$ cat config.mk
export PLATFORM = asap7
export DESIGN_NAME = traffic_light_fsm
export DESIGN_NICKNAME = d
export VERILOG_FILES = /design/src/rtl/traffic_pkg.sv /design/src/rtl/tick_timer.sv /design/src/rtl/traffic_light_fsm.sv
export SDC_FILE = /design/constraint.sdc
export NUM_CORES = 1
export LEC_CHECK = 0
export BUFFER_PORTS_ARGS = -buffer_cell BUFx4_ASAP7_75t_R
export CORE_MARGIN = 2.5
export CORE_UTILIZATION = 47
export CORNER = TC
export CTS_CLUSTER_DIAMETER = 25
export DETAILED_ROUTE_END_ITERATION = 12
export GPL_TIMING_DRIVEN = 0
export PLACE_DENSITY_LB_ADDON = 0.2
export RECOVER_POWER = 100
export SYNTH_ARGS = -nofsm -noshare
export SYNTH_HDL_FRONTEND = slang
export SYNTH_SLANG_ARGS = --single-unit
export TNS_END_PERCENT = 1
$ cat constraint.sdc
# times in ps, capacitances in fF
create_clock -name clk -period 230 [get_ports clk]
set_input_delay 34.5 -clock clk [delete_from_list [all_inputs] [get_ports clk]]
set_output_delay 34.5 -clock clk [all_outputs]
set_load 1 [all_outputs]
$ cat src/rtl/traffic_pkg.sv
// Shared types for the two-road traffic-light controller:
// state codes, lamp patterns and a small sizing helper.
package traffic_pkg;

  typedef enum logic [2:0] {
    MAIN_GREEN  = 3'd0,
    MAIN_YELLOW = 3'd1,
    ALLRED1     = 3'd2,
    WALK        = 3'd3,
    SIDE_GREEN  = 3'd4,
    SIDE_YELLOW = 3'd5,
    ALLRED2     = 3'd6
  } tl_state_t;

  localparam logic [2:0] LAMP_R = 3'b100;
  localparam logic [2:0] LAMP_Y = 3'b010;
  localparam logic [2:0] LAMP_G = 3'b001;

  function automatic int max2(input int a, input int b);
    return (a > b) ? a : b;
  endfunction

endpackage

$ cat src/rtl/tick_timer.sv
// Tick counter for the traffic-light phases. Counts enb pulses,
// flags the final tick of a phase and saturates at limit-1.
module tick_timer #(
  parameter int W = 4
) (
  input  logic         clk,
  input  logic         reset,
  input  logic         clear,
  input  logic         enb,
  input  logic [W-1:0] limit,
  output logic         done,
  output logic         at_limit
);

  logic [W-1:0] count;

  assign at_limit = (count == limit - W'(1));
  assign done     = enb & at_limit;

  always_ff @(posedge clk) begin
    if (reset || clear) begin
      count <= '0;
    end else if (enb && !at_limit) begin
      count <= count + W'(1);
    end
  end

endmodule

$ cat src/rtl/traffic_light_fsm.sv
// Two-road traffic-light controller, all timing in enb ticks.
// Define TL_PED_WALK_EN to build the pedestrian walk phase.
module traffic_light_fsm
  import traffic_pkg::*;
#(
  parameter int GREEN_TICKS  = 8,
  parameter int YELLOW_TICKS = 3,
  parameter int ALLRED_TICKS = 1,
  parameter int WALK_TICKS   = 6
) (
  input  logic       clk,
  input  logic       reset,
  input  logic       enb,
  input  logic       car_side,
  input  logic       ped_req,
  output logic [2:0] main_light,
  output logic [2:0] side_light,
  output logic       walk,
  output logic [2:0] state_o
);

  localparam int TMAX = max2(max2(GREEN_TICKS, YELLOW_TICKS),
                             max2(ALLRED_TICKS, WALK_TICKS));
  localparam int TW = $clog2(TMAX) + 1;

  tl_state_t     state;
  tl_state_t     next;
  logic [TW-1:0] limit;
  logic          done;
  logic          at_limit;
  logic          demand;
  logic          divert;

  tick_timer #(
    .W(TW)
  ) u_timer (
    .clk     (clk),
    .reset   (reset),
    .clear   (next != state),
    .enb     (enb),
    .limit   (limit),
    .done    (done),
    .at_limit(at_limit)
  );

`ifdef TL_PED_WALK_EN
  logic ped_pending;

  assign demand = car_side | ped_pending;
  assign divert = ped_pending | ped_req;

  // Entering WALK serves the request, so it wins over a new press.
  always_ff @(posedge clk) begin
    if (reset) begin
      ped_pending <= 1'b0;
    end else if (state != WALK && next == WALK) begin
      ped_pending <= 1'b0;
    end else if (ped_req && state != WALK) begin
      ped_pending <= 1'b1;
    end
  end
`else
  logic unused_ped;

  assign unused_ped = ped_req;
  assign demand     = car_side;
  assign divert     = 1'b0;
`endif

  always_ff @(posedge clk) begin
    if (reset) begin
      state <= MAIN_GREEN;
    end else begin
      state <= next;
    end
  end

  always_comb begin
    next  = state;
    limit = TW'(GREEN_TICKS);
    unique case (state)
      MAIN_GREEN: begin
        limit = TW'(GREEN_TICKS);
        if (done && demand) next = MAIN_YELLOW;
      end
      MAIN_YELLOW: begin
        limit = TW'(YELLOW_TICKS);
        if (done) next = ALLRED1;
      end
      ALLRED1: begin
        limit = TW'(ALLRED_TICKS);
        if (done) next = divert ? WALK : SIDE_GREEN;
      end
`ifdef TL_PED_WALK_EN
      WALK: begin
        limit = TW'(WALK_TICKS);
        if (done) next = SIDE_GREEN;
      end
`endif
      SIDE_GREEN: begin
        limit = TW'(GREEN_TICKS);
        if (done) next = SIDE_YELLOW;
      end
      SIDE_YELLOW: begin
        limit = TW'(YELLOW_TICKS);
        if (done) next = ALLRED2;
      end
      ALLRED2: begin
        limit = TW'(ALLRED_TICKS);
        if (done) next = MAIN_GREEN;
      end
      default: next = MAIN_GREEN;
    endcase
  end

  always_comb begin
    main_light = LAMP_R;
    side_light = LAMP_R;
    walk       = 1'b0;
    unique case (state)
      MAIN_GREEN:  main_light = LAMP_G;
      MAIN_YELLOW: main_light = LAMP_Y;
      SIDE_GREEN:  side_light = LAMP_G;
      SIDE_YELLOW: side_light = LAMP_Y;
`ifdef TL_PED_WALK_EN
      WALK:        walk = 1'b1;
`endif
      default: ;
    endcase
  end

  assign state_o = state;

endmodule
# Word level (Yosys, flattened, before mapping)
# Cells that the tools add are included.
[totals]
latch_bits = 0
wordCells = 29
reg_bits = 7
memories = 0
ram_bits = 0
output_inout_bits = 10
romBits = 0
[op_classes]
n_reduce_logical = 7
eq_ne = 7
add_sub_neg = 2
magnitude_cmp = 0
multipliers = 0
n_shift = 0
bitwise = 1
n_div = 0
n_mux = 10
[op_table]
columns = ["cell", "n"]
rows = [
  ["2-to-1 mux 3 bit", 6],
  ["one-hot mux 3 bit (6 select lines)", 1],
  ["one-hot mux 3 bit (2 select lines)", 2],
  ["== test 3 bit, second input constant", 3],
  ["one-hot mux 4 bit (2 select lines)", 1],
  ["adder 4 x 1 -> 4 bit, second input constant", 1],
  ["== test 4 bit", 1],
  ["OR reduction 2 bit", 2],
  ["subtractor 4 x 1 -> 4 bit, second input constant", 1],
  ["== test 3 x 1 -> 1 bit, second input constant", 1],
  ["== test 3 x 2 -> 1 bit, second input constant", 1],
  ["zero test 3 bit", 1],
  ["inequality test 3 bit", 1],
  ["logical AND 1 bit", 2],
  ["AND 1 bit", 1],
  ["zero test 1 bit", 1],
  ["logical OR 1 bit", 1],
]

# Depth between registers and ports, before layout
# Gate-level depths: netlist (run 1).
[depth]
ltp_word = 11
ltp_mapped = 6
ltp_nobuf = 5

# Hierarchy
# Synthesis (run 1) repeated with hierarchy kept, for this count alone.
[unflattened]
cells_unflattened = 67
area_unflattened_um2 = 8.048
[by_module_without_submodules]
columns = ["mod", "area_per_inst_um2", "n_inst", "cells_per_inst", "seq_area_each_um2"]
rows = [
  ["tick_timer", 4.491, 1, 33, 1.166],
  ["traffic_light_fsm", 3.558, 1, 34, 0.875],
]

# Least setup slack after synthesis (run 1)
# No wires, ideal clock.
[synth_timing]
path_type = "register -> register"
startpoint = "register state[1], in the netlist state_o[1]"
endpoint = "register state[0], in the netlist state_o[0]"
required_ps = 209.9
setup_slack_ps = 1.3
arrival_time_ps = 208.6
stages_incl_launch_ff = 6
path_buffers = 1
period_less_slack_ps = 228.7
path_cell_list = "DFFHQNx1 -> BUFx3 -> AND4x2 -> OA21x2 -> OA21x2 -> OA211x2"
[synth_via]
elab_chain_cells = 9
[synth_rtl]
columns = ["element", "line", "text"]
rows = [
  ["from (decl)", "traffic_light_fsm.sv:26", "tl_state_t state;"],
  ["from (signal assigned)", "traffic_light_fsm.sv:74", "state <= next;"],
  ["== test 3 bit, or another cell as far along", "traffic_light_fsm.sv:81", "unique case (state)"],
  ["OR reduction 2 bit (no source line)", "-", ""],
  ["one-hot mux 4 bit (2 select lines)", "traffic_light_fsm.sv:81", ""],
  ["subtractor 4 x 1 -> 4 bit", "tick_timer.sv:17", "assign at_limit = (count == limit - W'(1));"],
  ["== test 4 bit", "tick_timer.sv:17", ""],
  ["AND 1 bit", "tick_timer.sv:18", "assign done = enb & at_limit;"],
  ["logical AND 1 bit", "traffic_light_fsm.sv:84", "if (done && demand) next = MAIN_YELLOW;"],
  ["2-to-1 mux 3 bit", "traffic_light_fsm.sv:84", ""],
  ["one-hot mux 3 bit (6 select lines) (*)", "traffic_light_fsm.sv:81", ""],
]
# Every way passes the cells marked *; elsewhere a longest branch is shown, timed or not.
# A chain may end at the register's enable or synchronous reset.

# Worst setup path after layout (run 1)
[layout_timing]
startpoint = "register state[0], in the netlist state_o[0]"
endpoint = "register u_timer.count[0]"
[layout_via]
elab_chain_cells = 11
[layout_rtl]
columns = ["element", "line", "text"]
rows = [
  ["== test 3 bit, or another cell as far along", "traffic_light_fsm.sv:81", ""],
  ["OR reduction 2 bit (no source line)", "-", ""],
  ["one-hot mux 4 bit (2 select lines)", "traffic_light_fsm.sv:81", ""],
  ["subtractor 4 x 1 -> 4 bit", "tick_timer.sv:17", ""],
  ["== test 4 bit", "tick_timer.sv:17", ""],
  ["AND 1 bit", "tick_timer.sv:18", ""],
  ["logical AND 1 bit", "traffic_light_fsm.sv:84", ""],
  ["2-to-1 mux 3 bit", "traffic_light_fsm.sv:84", ""],
  ["one-hot mux 3 bit (6 select lines)", "traffic_light_fsm.sv:81", ""],
  ["inequality test 3 bit", "traffic_light_fsm.sv:39", ".clear (next != state),"],
  ["logical OR 1 bit", "tick_timer.sv:21", "if (reset || clear) begin"],
  ["to (signal assigned)", "tick_timer.sv:24", "count <= count + W'(1);"],
  ["to (decl)", "tick_timer.sv:15", "logic [W-1:0] count;"],
]
# Parallel ways exist; a longest one is shown, timed or not.

==> parameters.txt, run 1 <==
Parameter                              Value

Clocking
  Root Driver ... BUFx2_ASAP7_75t_R
  Count of H-tree levels built during CTS ... 1
  Clock buffers created by TritonCTS ... 3
  CTS max path bufs ... 2
  CTS tree ... built
  Number of sinks handled by clock tree synthesis ... 7
  Clock edge transition at the registers on the reported setup and hold paths ... 15 ps
  Clk Latency, worst-skew pair ... between 30 and 40 ps
  Cts-stage hold buffer count ... 0

Yosys
  Post-synthesis compound-gate area fraction ... 23.82%
  Synthesized netlist net count ... 75
  FF+latch count, synth ... 7
  Post-synth cell types ... 26
  Xor-xnor portion of the synthesized cell area ... 2.000%
  Part of the Yosys area used for sequential elements ... between 20% and 30%
  FFs w/ async S/R, synth ... 0%
  Adder and majority cell fraction of the synthesized area ... 0%
  Average size of a mapped cell ... 0.1146 sq um
  Mapped Area ... 8.019 sq um
  Primary flip-flop cell chosen by synthesis mapping ... DFFHQNx1_ASAP7_75t_R
  Number of standard cells after synthesis ... 70
  Combinational family with the most area after synthesis ... simple AND/OR/NAND/NOR gates
  Warnings from Yosys ... 1
  Post-synthesis simple-gate area fraction ... between 30 and 40%

Die
  Horizontal die dimension ... 9.130 um
  Die Outline Area ... about 83 sq um
  Die outline height ... 9.130 um
  Row Count ... 14
  # IOs ... 15
  Effective utilization at floorplan ... 52.38%
  Core Footprint ... about 15 sq um

Power
  Leak Pwr ... 12.77 nW
  Total power divided by cell area ... approximately 7400 nW/um^2
  Largest voltage drop on the vdd net ... 2.413 mV

Global route
  First-pass GRT wire length ... 280 um
  GRT overflow ... 0
  Via count of the first global-routing pass ... 596
  Pin count of the biggest net entering global routing ... 11
  Combined global-route utilization of all metal layers ... 2.613%

Timing
  Final-layout setup total negative slack ... -0.04244 ps
  Timing-limited maximum frequency ... 4347 MHz
  Max-slew violations ... 0
  Worst-Margin Slew ... 55.59 ps
  Final Skew ... 1.864 ps
  Max transition margin ... between 80% and 90%
  Post-layout min period ... about 230 ps
  Final hold slack ... 39.72 ps
  Final worst setup slack ... -0.04244 ps
  Fin crit share ... 100.0%
  Final Hold Vio Count ... 0
  Final setup vio count ... 1
  Setup repair after global routing missed its margin ... yes

Layout
  Share of cells above drive strength 1 ... 50.00%
  Count of placed standard cells in the final layout, fillers left out ... around 120
  Antenna diode count ... 0
  Layout net count ... 94
  Syn-to-layout area delta ... 32.73%
  Number of inserted filler cells in the final layout ... slightly below 100

Placement
  Final RePlAce weighted congestion ... a little under 0.5
  Dpl cells ... about 110
  HPWL reported at the end of detailed placement ... 138.5 um
  I/O Buffers ... 11

Route
  Via count normalized by instance count ... 6.009
  Routed Wire Length ... 171 um
  Via total after detailed routing ... 697
  Drt pass-1 iters ... 3
  Drt wl/cell ... 1.474 um
  Post-route ant nets ... 0
  Drt drc ... 0
  Number of DRC violations after detailed-routing iteration 0 ... 33

Setup path
  Launching element type of the critical path ... register
  Type of destination of the critical path ... register
  Maximum net fanout on the critical path ... 6
  Signal arrival time at the worst endpoint ... between 200 and 300 ps
  Setup CP Type ... reg2reg
  Required time reported for the critical path endpoint ... 262 ps

Run status
  Violated checks ... setup timing
  Outcome ... finished with violations

Job
  Max-Cap Viols ... 0

Hold path
  Type of the tightest min-delay check ... in2reg
-- cell families after synthesis --
family,count (synthesis)
buf+inv,13
flops,7
other cells,1
simple gates,30
compound gates,18
xor+xnor,1
-- placed cells by master, fill, tap and decap left out --
cell type and n:
BUFx4_ASAP7_75t_R 11, DFFHQNx1_ASAP7_75t_R 7, TIELOx1_ASAP7_75t_R 1, INVx5_ASAP7_75t_R 1
AO21x1_ASAP7_75t_R 4, AND3x2_ASAP7_75t_R 1, BUFx6f_ASAP7_75t_R 4, BUFx3_ASAP7_75t_R 3
AND5x1_ASAP7_75t_R 2, INVx2_ASAP7_75t_R 2, BUFx2_ASAP7_75t_R 5, INVx1_ASAP7_75t_R 5
AND4x1_ASAP7_75t_R 2, AND2x2_ASAP7_75t_R 1, OR4x1_ASAP7_75t_R 1, OA211x2_ASAP7_75t_R 4
NOR2x1_ASAP7_75t_R 3, OR2x2_ASAP7_75t_R 1, OR5x2_ASAP7_75t_R 1, AOI21x1_ASAP7_75t_R 1
OAI21x1_ASAP7_75t_R 4, OA21x2_ASAP7_75t_R 5, AND4x2_ASAP7_75t_R 4, OR3x1_ASAP7_75t_R 3
AND3x1_ASAP7_75t_R 8, XOR2x2_ASAP7_75t_R 1, NAND2x1_ASAP7_75t_R 3
-- final cells by class --
class	instances	area, sq um	area share, %
multi-input cells	49	4.972	46.71
flip-flops and latches	7	2.041	19.18
repair buffers	14	1.443	13.56
well taps	28	0.8165	7.671
plain buffers	5	0.5978	5.616
inverters	8	0.4374	4.110
clock buffers	4	0.2916	2.740
tie cells	1	0.04374	0.4110
-- metal layers --
metal,part of all wire [%],wire length (um),global-route usage (%)
M2,40,68,5.729
M3,48,82,4.513
M4,5.8,10,0.7089
M5,5.3,9,1.862
M6,0,0,0
M7,0,0,0
-- path summary, 6_finish.rpt --
path / slack (ps) / cells after the start / endpoint / start
worst max-delay path: -0.04 / 6 / u_timer.count[0]$_SDFFE_PP0P_ / state_o[0]$_SDFF_PP0_
worst min-delay path: 40 / 3 / state_o[1]$_SDFF_PP0_ / reset
worst min register to register: 81 / 2 / u_timer.count[1]$_SDFFE_PP0P_ / u_timer.count[1]$_SDFFE_PP0P_
worst max register to register: -0.04 / 6 / u_timer.count[0]$_SDFFE_PP0P_ / state_o[0]$_SDFF_PP0_
-- Yosys cell counts, drive strengths merged (2+ instances only) --
library cell	n	area (sq um)
AND3	9	0.8019
OR3	3	0.2624
INV	8	0.4228
AO21	4	0.3499
DFFHQN	7	2.041
NOR2	3	0.2624
AND5	2	0.2333
AND4	6	0.6707
NAND2	3	0.2624
OA211	4	0.4666
OA21	5	0.5103
BUF	5	0.5395
OAI21	4	0.4666
-- power by group --
group	switching (mW)	internal, mW
Clock	0.0135	0.0175
Sequential	0.000841	0.0372
Combinational	0.00426	0.00514
-- through the flow --
step           setup WS (ps)  power (mW)  cell area, sq um  util, %
2_1_floorplan          1.285     0.04676             8.019        -
3_3_place_gp          -5.383     0.04834             9.958    65.05
3_5_place_dp          -7.746     0.04843             9.958    65.05
4_1_cts               0.2298     0.07849             10.63    69.43
5_1_grt               -5.561     0.08096             10.64    69.52
6_report            -0.04244     0.07837             10.64    69.52
-- worst max-delay path, stage by stage (launching register included) --
cell,delay (ps)
DFFHQNx1_ASAP7_75t_R,58
BUFx6f_ASAP7_75t_R,27
INVx5_ASAP7_75t_R,10
AND4x2_ASAP7_75t_R,41
OA21x2_ASAP7_75t_R,31
OAI21x1_ASAP7_75t_R,17
OA211x2_ASAP7_75t_R,39
-- sequential cells by signal, summed over array words and instances (netlist names) --
signal	cells
u_timer.count	4
state_o	3
-- timing repair --
action,CTS,global route
setup buffers,3,0
pin swaps,1,2
resized for setup,1,1
setup endpoints to repair,3,9
Note: power is estimated with default switching activity, not from simulation.
==> run 2, diff against run 1 <==
--- a/config.mk
+++ b/config.mk
@@ -5,9 +5,10 @@
 export SDC_FILE = /design/constraint.sdc
 export NUM_CORES = 1
 export LEC_CHECK = 0
+export ABC_AREA = 1
 export BUFFER_PORTS_ARGS = -buffer_cell BUFx4_ASAP7_75t_R
 export CORE_MARGIN = 2.5
-export CORE_UTILIZATION = 47
+export CORE_UTILIZATION = 49
 export CORNER = TC
 export CTS_CLUSTER_DIAMETER = 25
 export DETAILED_ROUTE_END_ITERATION = 12
==> parameters.txt, run 2 <==
Parameter                              Value

Global route
  GRT overflow ... 0 (unchanged)
  First-pass GRT wire length ... 285 um (+1.8%)
  Pin count of the biggest net entering global routing ... 9 (-2)
  Via count of the first global-routing pass ... 656 (+10%)
  Combined global-route utilization of all metal layers ... 2.611% (about the same)

Yosys
  FFs w/ async S/R, synth ... 0% (unchanged)
  Post-synthesis simple-gate area fraction ... 32.43% (-3.8 points)
  Main area contributors after synthesis ... DFFHQNx1_ASAP7_75t_R (21%), AOI21x1_ASAP7_75t_R (14%), NOR2x1_ASAP7_75t_R (11%)
  Top post-synthesis cells by count ... AOI21x1_ASAP7_75t_R (12), NOR2x1_ASAP7_75t_R (12), INVx1_ASAP7_75t_R (10)
  Warnings from Yosys ... 1 (unchanged)
  Mapped Area ... 9.667 sq um (+21%)
  Primary flip-flop cell chosen by synthesis mapping ... DFFHQNx1_ASAP7_75t_R
  Largest area contributor in the synthesized netlist ... DFFHQNx1_ASAP7_75t_R
  Synthesized netlist net count ... 85 (+13%)
  Combinational family with the most area after synthesis ... simple AND/OR/NAND/NOR gates
  Part of the Yosys area used for sequential elements ... 21.12% (-4.3 points)
  Number of standard cells after synthesis ... 80 (+14%)
  FF+latch count, synth ... 7 (unchanged)
  Average size of a mapped cell ... 0.1208 sq um (+5.5%)
  Post-synth cell types ... 24 (-7.7%)
  Post-synthesis compound-gate area fraction ... 24.59% (+0.77 points)
  Adder and majority cell fraction of the synthesized area ... 0% (unchanged)
  Area share of the leading cell type in the synthesized netlist ... 21.12% (-4.3 points)
  Xor-xnor portion of the synthesized cell area ... 6.637% (+4.6 points)

Route
  Via total after detailed routing ... 675 (-3.2%)
  Drt drc ... 0 (unchanged)
  Via count normalized by instance count ... 5.037 (-16%)
  Drt wl/cell ... 1.321 um (-10%)
  Routed Wire Length ... 177 um (+3.5%)
  Post-route ant nets ... 0 (unchanged)
  Number of DRC violations after detailed-routing iteration 0 ... 8 (-76%)
  Drt pass-1 iters ... 2 (-1)

Clocking
  Clk Latency, worst-skew pair ... 37 ps (about the same)
  CTS max path bufs ... 2 (unchanged)
  Root Driver ... BUFx2_ASAP7_75t_R
  Count of H-tree levels built during CTS ... 1 (unchanged)
  Clock edge transition at the registers on the reported setup and hold paths ... 16 ps (about the same)
  Number of sinks handled by clock tree synthesis ... 7 (unchanged)
  CTS tree ... built
  Clock buffers created by TritonCTS ... 3 (unchanged)

Setup path
  Capture point of the critical path ... u_timer.count[0]$_SDFFE_PP0P_
  Required time reported for the critical path endpoint ... 253 ps (-9 ps)
  Launching element type of the critical path ... register
  Launch point of the worst reg-to-reg path ... state_o[1]$_SDFF_PP0_
  Cell count of the worst reg-to-reg path ... 9 (+3)
  Type of destination of the critical path ... register
  End of the worst register-to-register path ... u_timer.count[0]$_SDFFE_PP0P_
  Setup slack on the worst flop-to-flop path ... -15 ps (-15 ps)
  Signal arrival time at the worst endpoint ... 268 ps (+5 ps)
  Maximum net fanout on the critical path ... 8 (+2)
  Worst setup path startpoint ... state_o[1]$_SDFF_PP0_
  Setup CP Type ... reg2reg

Timing
  Final setup vio count ... 9 (+8)
  Final-layout setup total negative slack ... -101.1 ps (-101.0 ps)
  Final Hold Vio Count ... 0 (unchanged)
  Timing-limited maximum frequency ... 4088 MHz (-6.0%)
  Max-slew violations ... 0 (unchanged)
  Fin crit share ... 106.4% (+6.3 points)
  Worst-Margin Slew ... 59.90 ps (+4.313 ps)
  Setup repair after global routing missed its margin ... yes
  Final hold slack ... 13.34 ps (-26.38 ps)
  Post-layout min period ... 244.6 ps (+14.58 ps)
  Final Skew ... 2.535 ps (+0.6709 ps)
  Final worst setup slack ... -14.63 ps (-14.58 ps)
  Max transition margin ... 81.28% (-1.3 points)

Die
  Core Footprint ... 17.71 sq um (+16%)
  Die Outline Area ... 89.13 sq um (+6.9%)
  Die outline height ... 9.441 um (+3.4%)
  # IOs ... 15 (unchanged)
  Horizontal die dimension ... 9.441 um (+3.4%)
  Effective utilization at floorplan ... 54.57% (+2.2 points)
  Row Count ... 15 (+1)

Power
  Switching share of power ... 37.53% (+14 points)
  Combinational fraction of design power ... 51.9% (+40 points)
  Clk pwr share ... 20.2% (-19 points)
  Power share of the sequential group ... 28.0% (-20 points)
  Total Power Consumption ... 154.2 uW (+97%)
  Design internal power ... 96.34 uW (+61%)
  Leak Pwr ... 13.90 nW (+8.8%)
  Largest voltage drop on the vdd net ... 3.642 mV (+51%)
  Net switching power figure ... 57.88 uW (+210%)
  Total power divided by cell area ... 12,060 nW/um^2 (+64%)

Layout
  Number of inserted filler cells in the final layout ... 87 (-11%)
  Count of placed standard cells in the final layout, fillers left out ... 134 (+16%)
  Antenna diode count ... 0 (unchanged)
  Syn-to-layout area delta ... 32.27%
  Share of cells above drive strength 1 ... 41.35% (-8.7 points)
  Register with the most flip-flops ... u_timer.count
  Most frequent cells in the layout ... NOR2x1_ASAP7_75t_R (12), AOI21x1_ASAP7_75t_R (12), BUFx4_ASAP7_75t_R (11)
  Layout net count ... 110 (+17%)
  Flip-flop count of the largest register after layout ... 4 (unchanged)
  Share of the core filled with cells in the final layout ... 72.18% (+2.7 points)

Placement
  I/O Buffers ... 11 (unchanged)
  Final RePlAce weighted congestion ... 0.4897 (-1.0%)
  Dpl cells ... 121 (+11%)
  HPWL reported at the end of detailed placement ... 141.5 um (+2.2%)

Run status
  Violated checks ... setup timing
  Outcome ... finished with violations

Job
  Max-Cap Viols ... 0 (unchanged)

Hold path
  Type of the tightest min-delay check ... in2reg
==> run 2: changes by cell type after synthesis, sizes merged, moves of 3 or more <==
cell	previous run	this run
AND3	9	1
AOI21	1	12
OA21	5	1
OA211	4	0
AND4	6	0
INV	8	13
NOR2	3	13
NAND2	3	7
NOR3	0	4
OR3	3	0
==> run 2: metrics by stage <==
step,setup slack [ps],cell area (sq um)
after detailed placement,-25.03,11.66
final,-14.63,12.79
after global placement,-24.19,11.66
after global routing,-23.65,12.79
after CTS,-15.24,12.29
after floorplan,-12.55,9.667
==> run 2: power groups by stage <==
stage,clock network [mW],registers (mW),logic (mW)
final,0.0311,0.0431,0.0800
after CTS,0.0316,0.0431,0.0763
after floorplan,0,0.0444,0.0603
after global placement,0,0.0445,0.0700
after global routing,0.0335,0.0431,0.0834
after detailed placement,0,0.0445,0.0705
==> run 2: worst min-delay path by stage <==
stage | start | end | slack (ps) | cells past startpoint
after floorplan | reset | state_o[0]$_SDFF_PP0_ | 29 | 1
after CTS | reset | state_o[0]$_SDFF_PP0_ | 13 | 2
after global routing | reset | state_o[0]$_SDFF_PP0_ | 12 | 2
after global placement | reset | state_o[0]$_SDFF_PP0_ | 55 | 2
after detailed placement | reset | state_o[0]$_SDFF_PP0_ | 55 | 2
final | reset | state_o[0]$_SDFF_PP0_ | 13 | 2
==> run 2: cells by family (layout without fill, tap and decap cells) <==
group / Yosys count / count (layout)
and+or+nand+nor: 28 / 28
AOI/OAI and AO/OA: 21 / 21
buffers and inverters: 19 / 43
DFF: 7 / 7
xor gates and xnor gates: 4 / 4
other: 1 / 1
==> run 2: repair_timing <==
action | 4_1_cts | 5_1_grt
setup endpoints to repair | 10 | 12
hold endpoints to repair | 0 | 0
setup buffers | 4 | 5
resized for setup | 2 | 1
pin swaps | 9 | 5
hold buffers | 0 | 0
==> run 2: cell type report <==
cell class	instances	area, sq um	area share [%]
multi-input combinational	53	6.153	48.12
clock buffer	4	0.2916	2.280
timing repair buffer	20	1.968	15.39
sequential	7	2.041	15.96
tie	1	0.04374	0.3421
buffer	6	0.6707	5.245
tap	30	0.8748	6.841
inverter	13	0.7436	5.815
==> run 2: worst max-delay path, stage by stage (launching register included) <==
cell                  delay, ps
DFFHQNx1_ASAP7_75t_R         53
BUFx12_ASAP7_75t_R           33
INVx8_ASAP7_75t_R             9
NAND2x2_ASAP7_75t_R          10
AOI21x1_ASAP7_75t_R          18
BUFx3_ASAP7_75t_R            23
NAND2x1_ASAP7_75t_R           9
OAI21x1_ASAP7_75t_R          24
XOR2x2_ASAP7_75t_R           33
NOR3x1_ASAP7_75t_R           13
==> run 2: metal layers <==
metal / vias to the layer above / GRT usage [%] / wire length (um)
M1: 293 / - / -
M2: 348 / 4.801 / 66
M3: 25 / 4.204 / 70
M4: 9 / 2.785 / 31
M5: 0 / 1.292 / 8
M6: 0 / 0 / 0
M7: - / 0 / 0
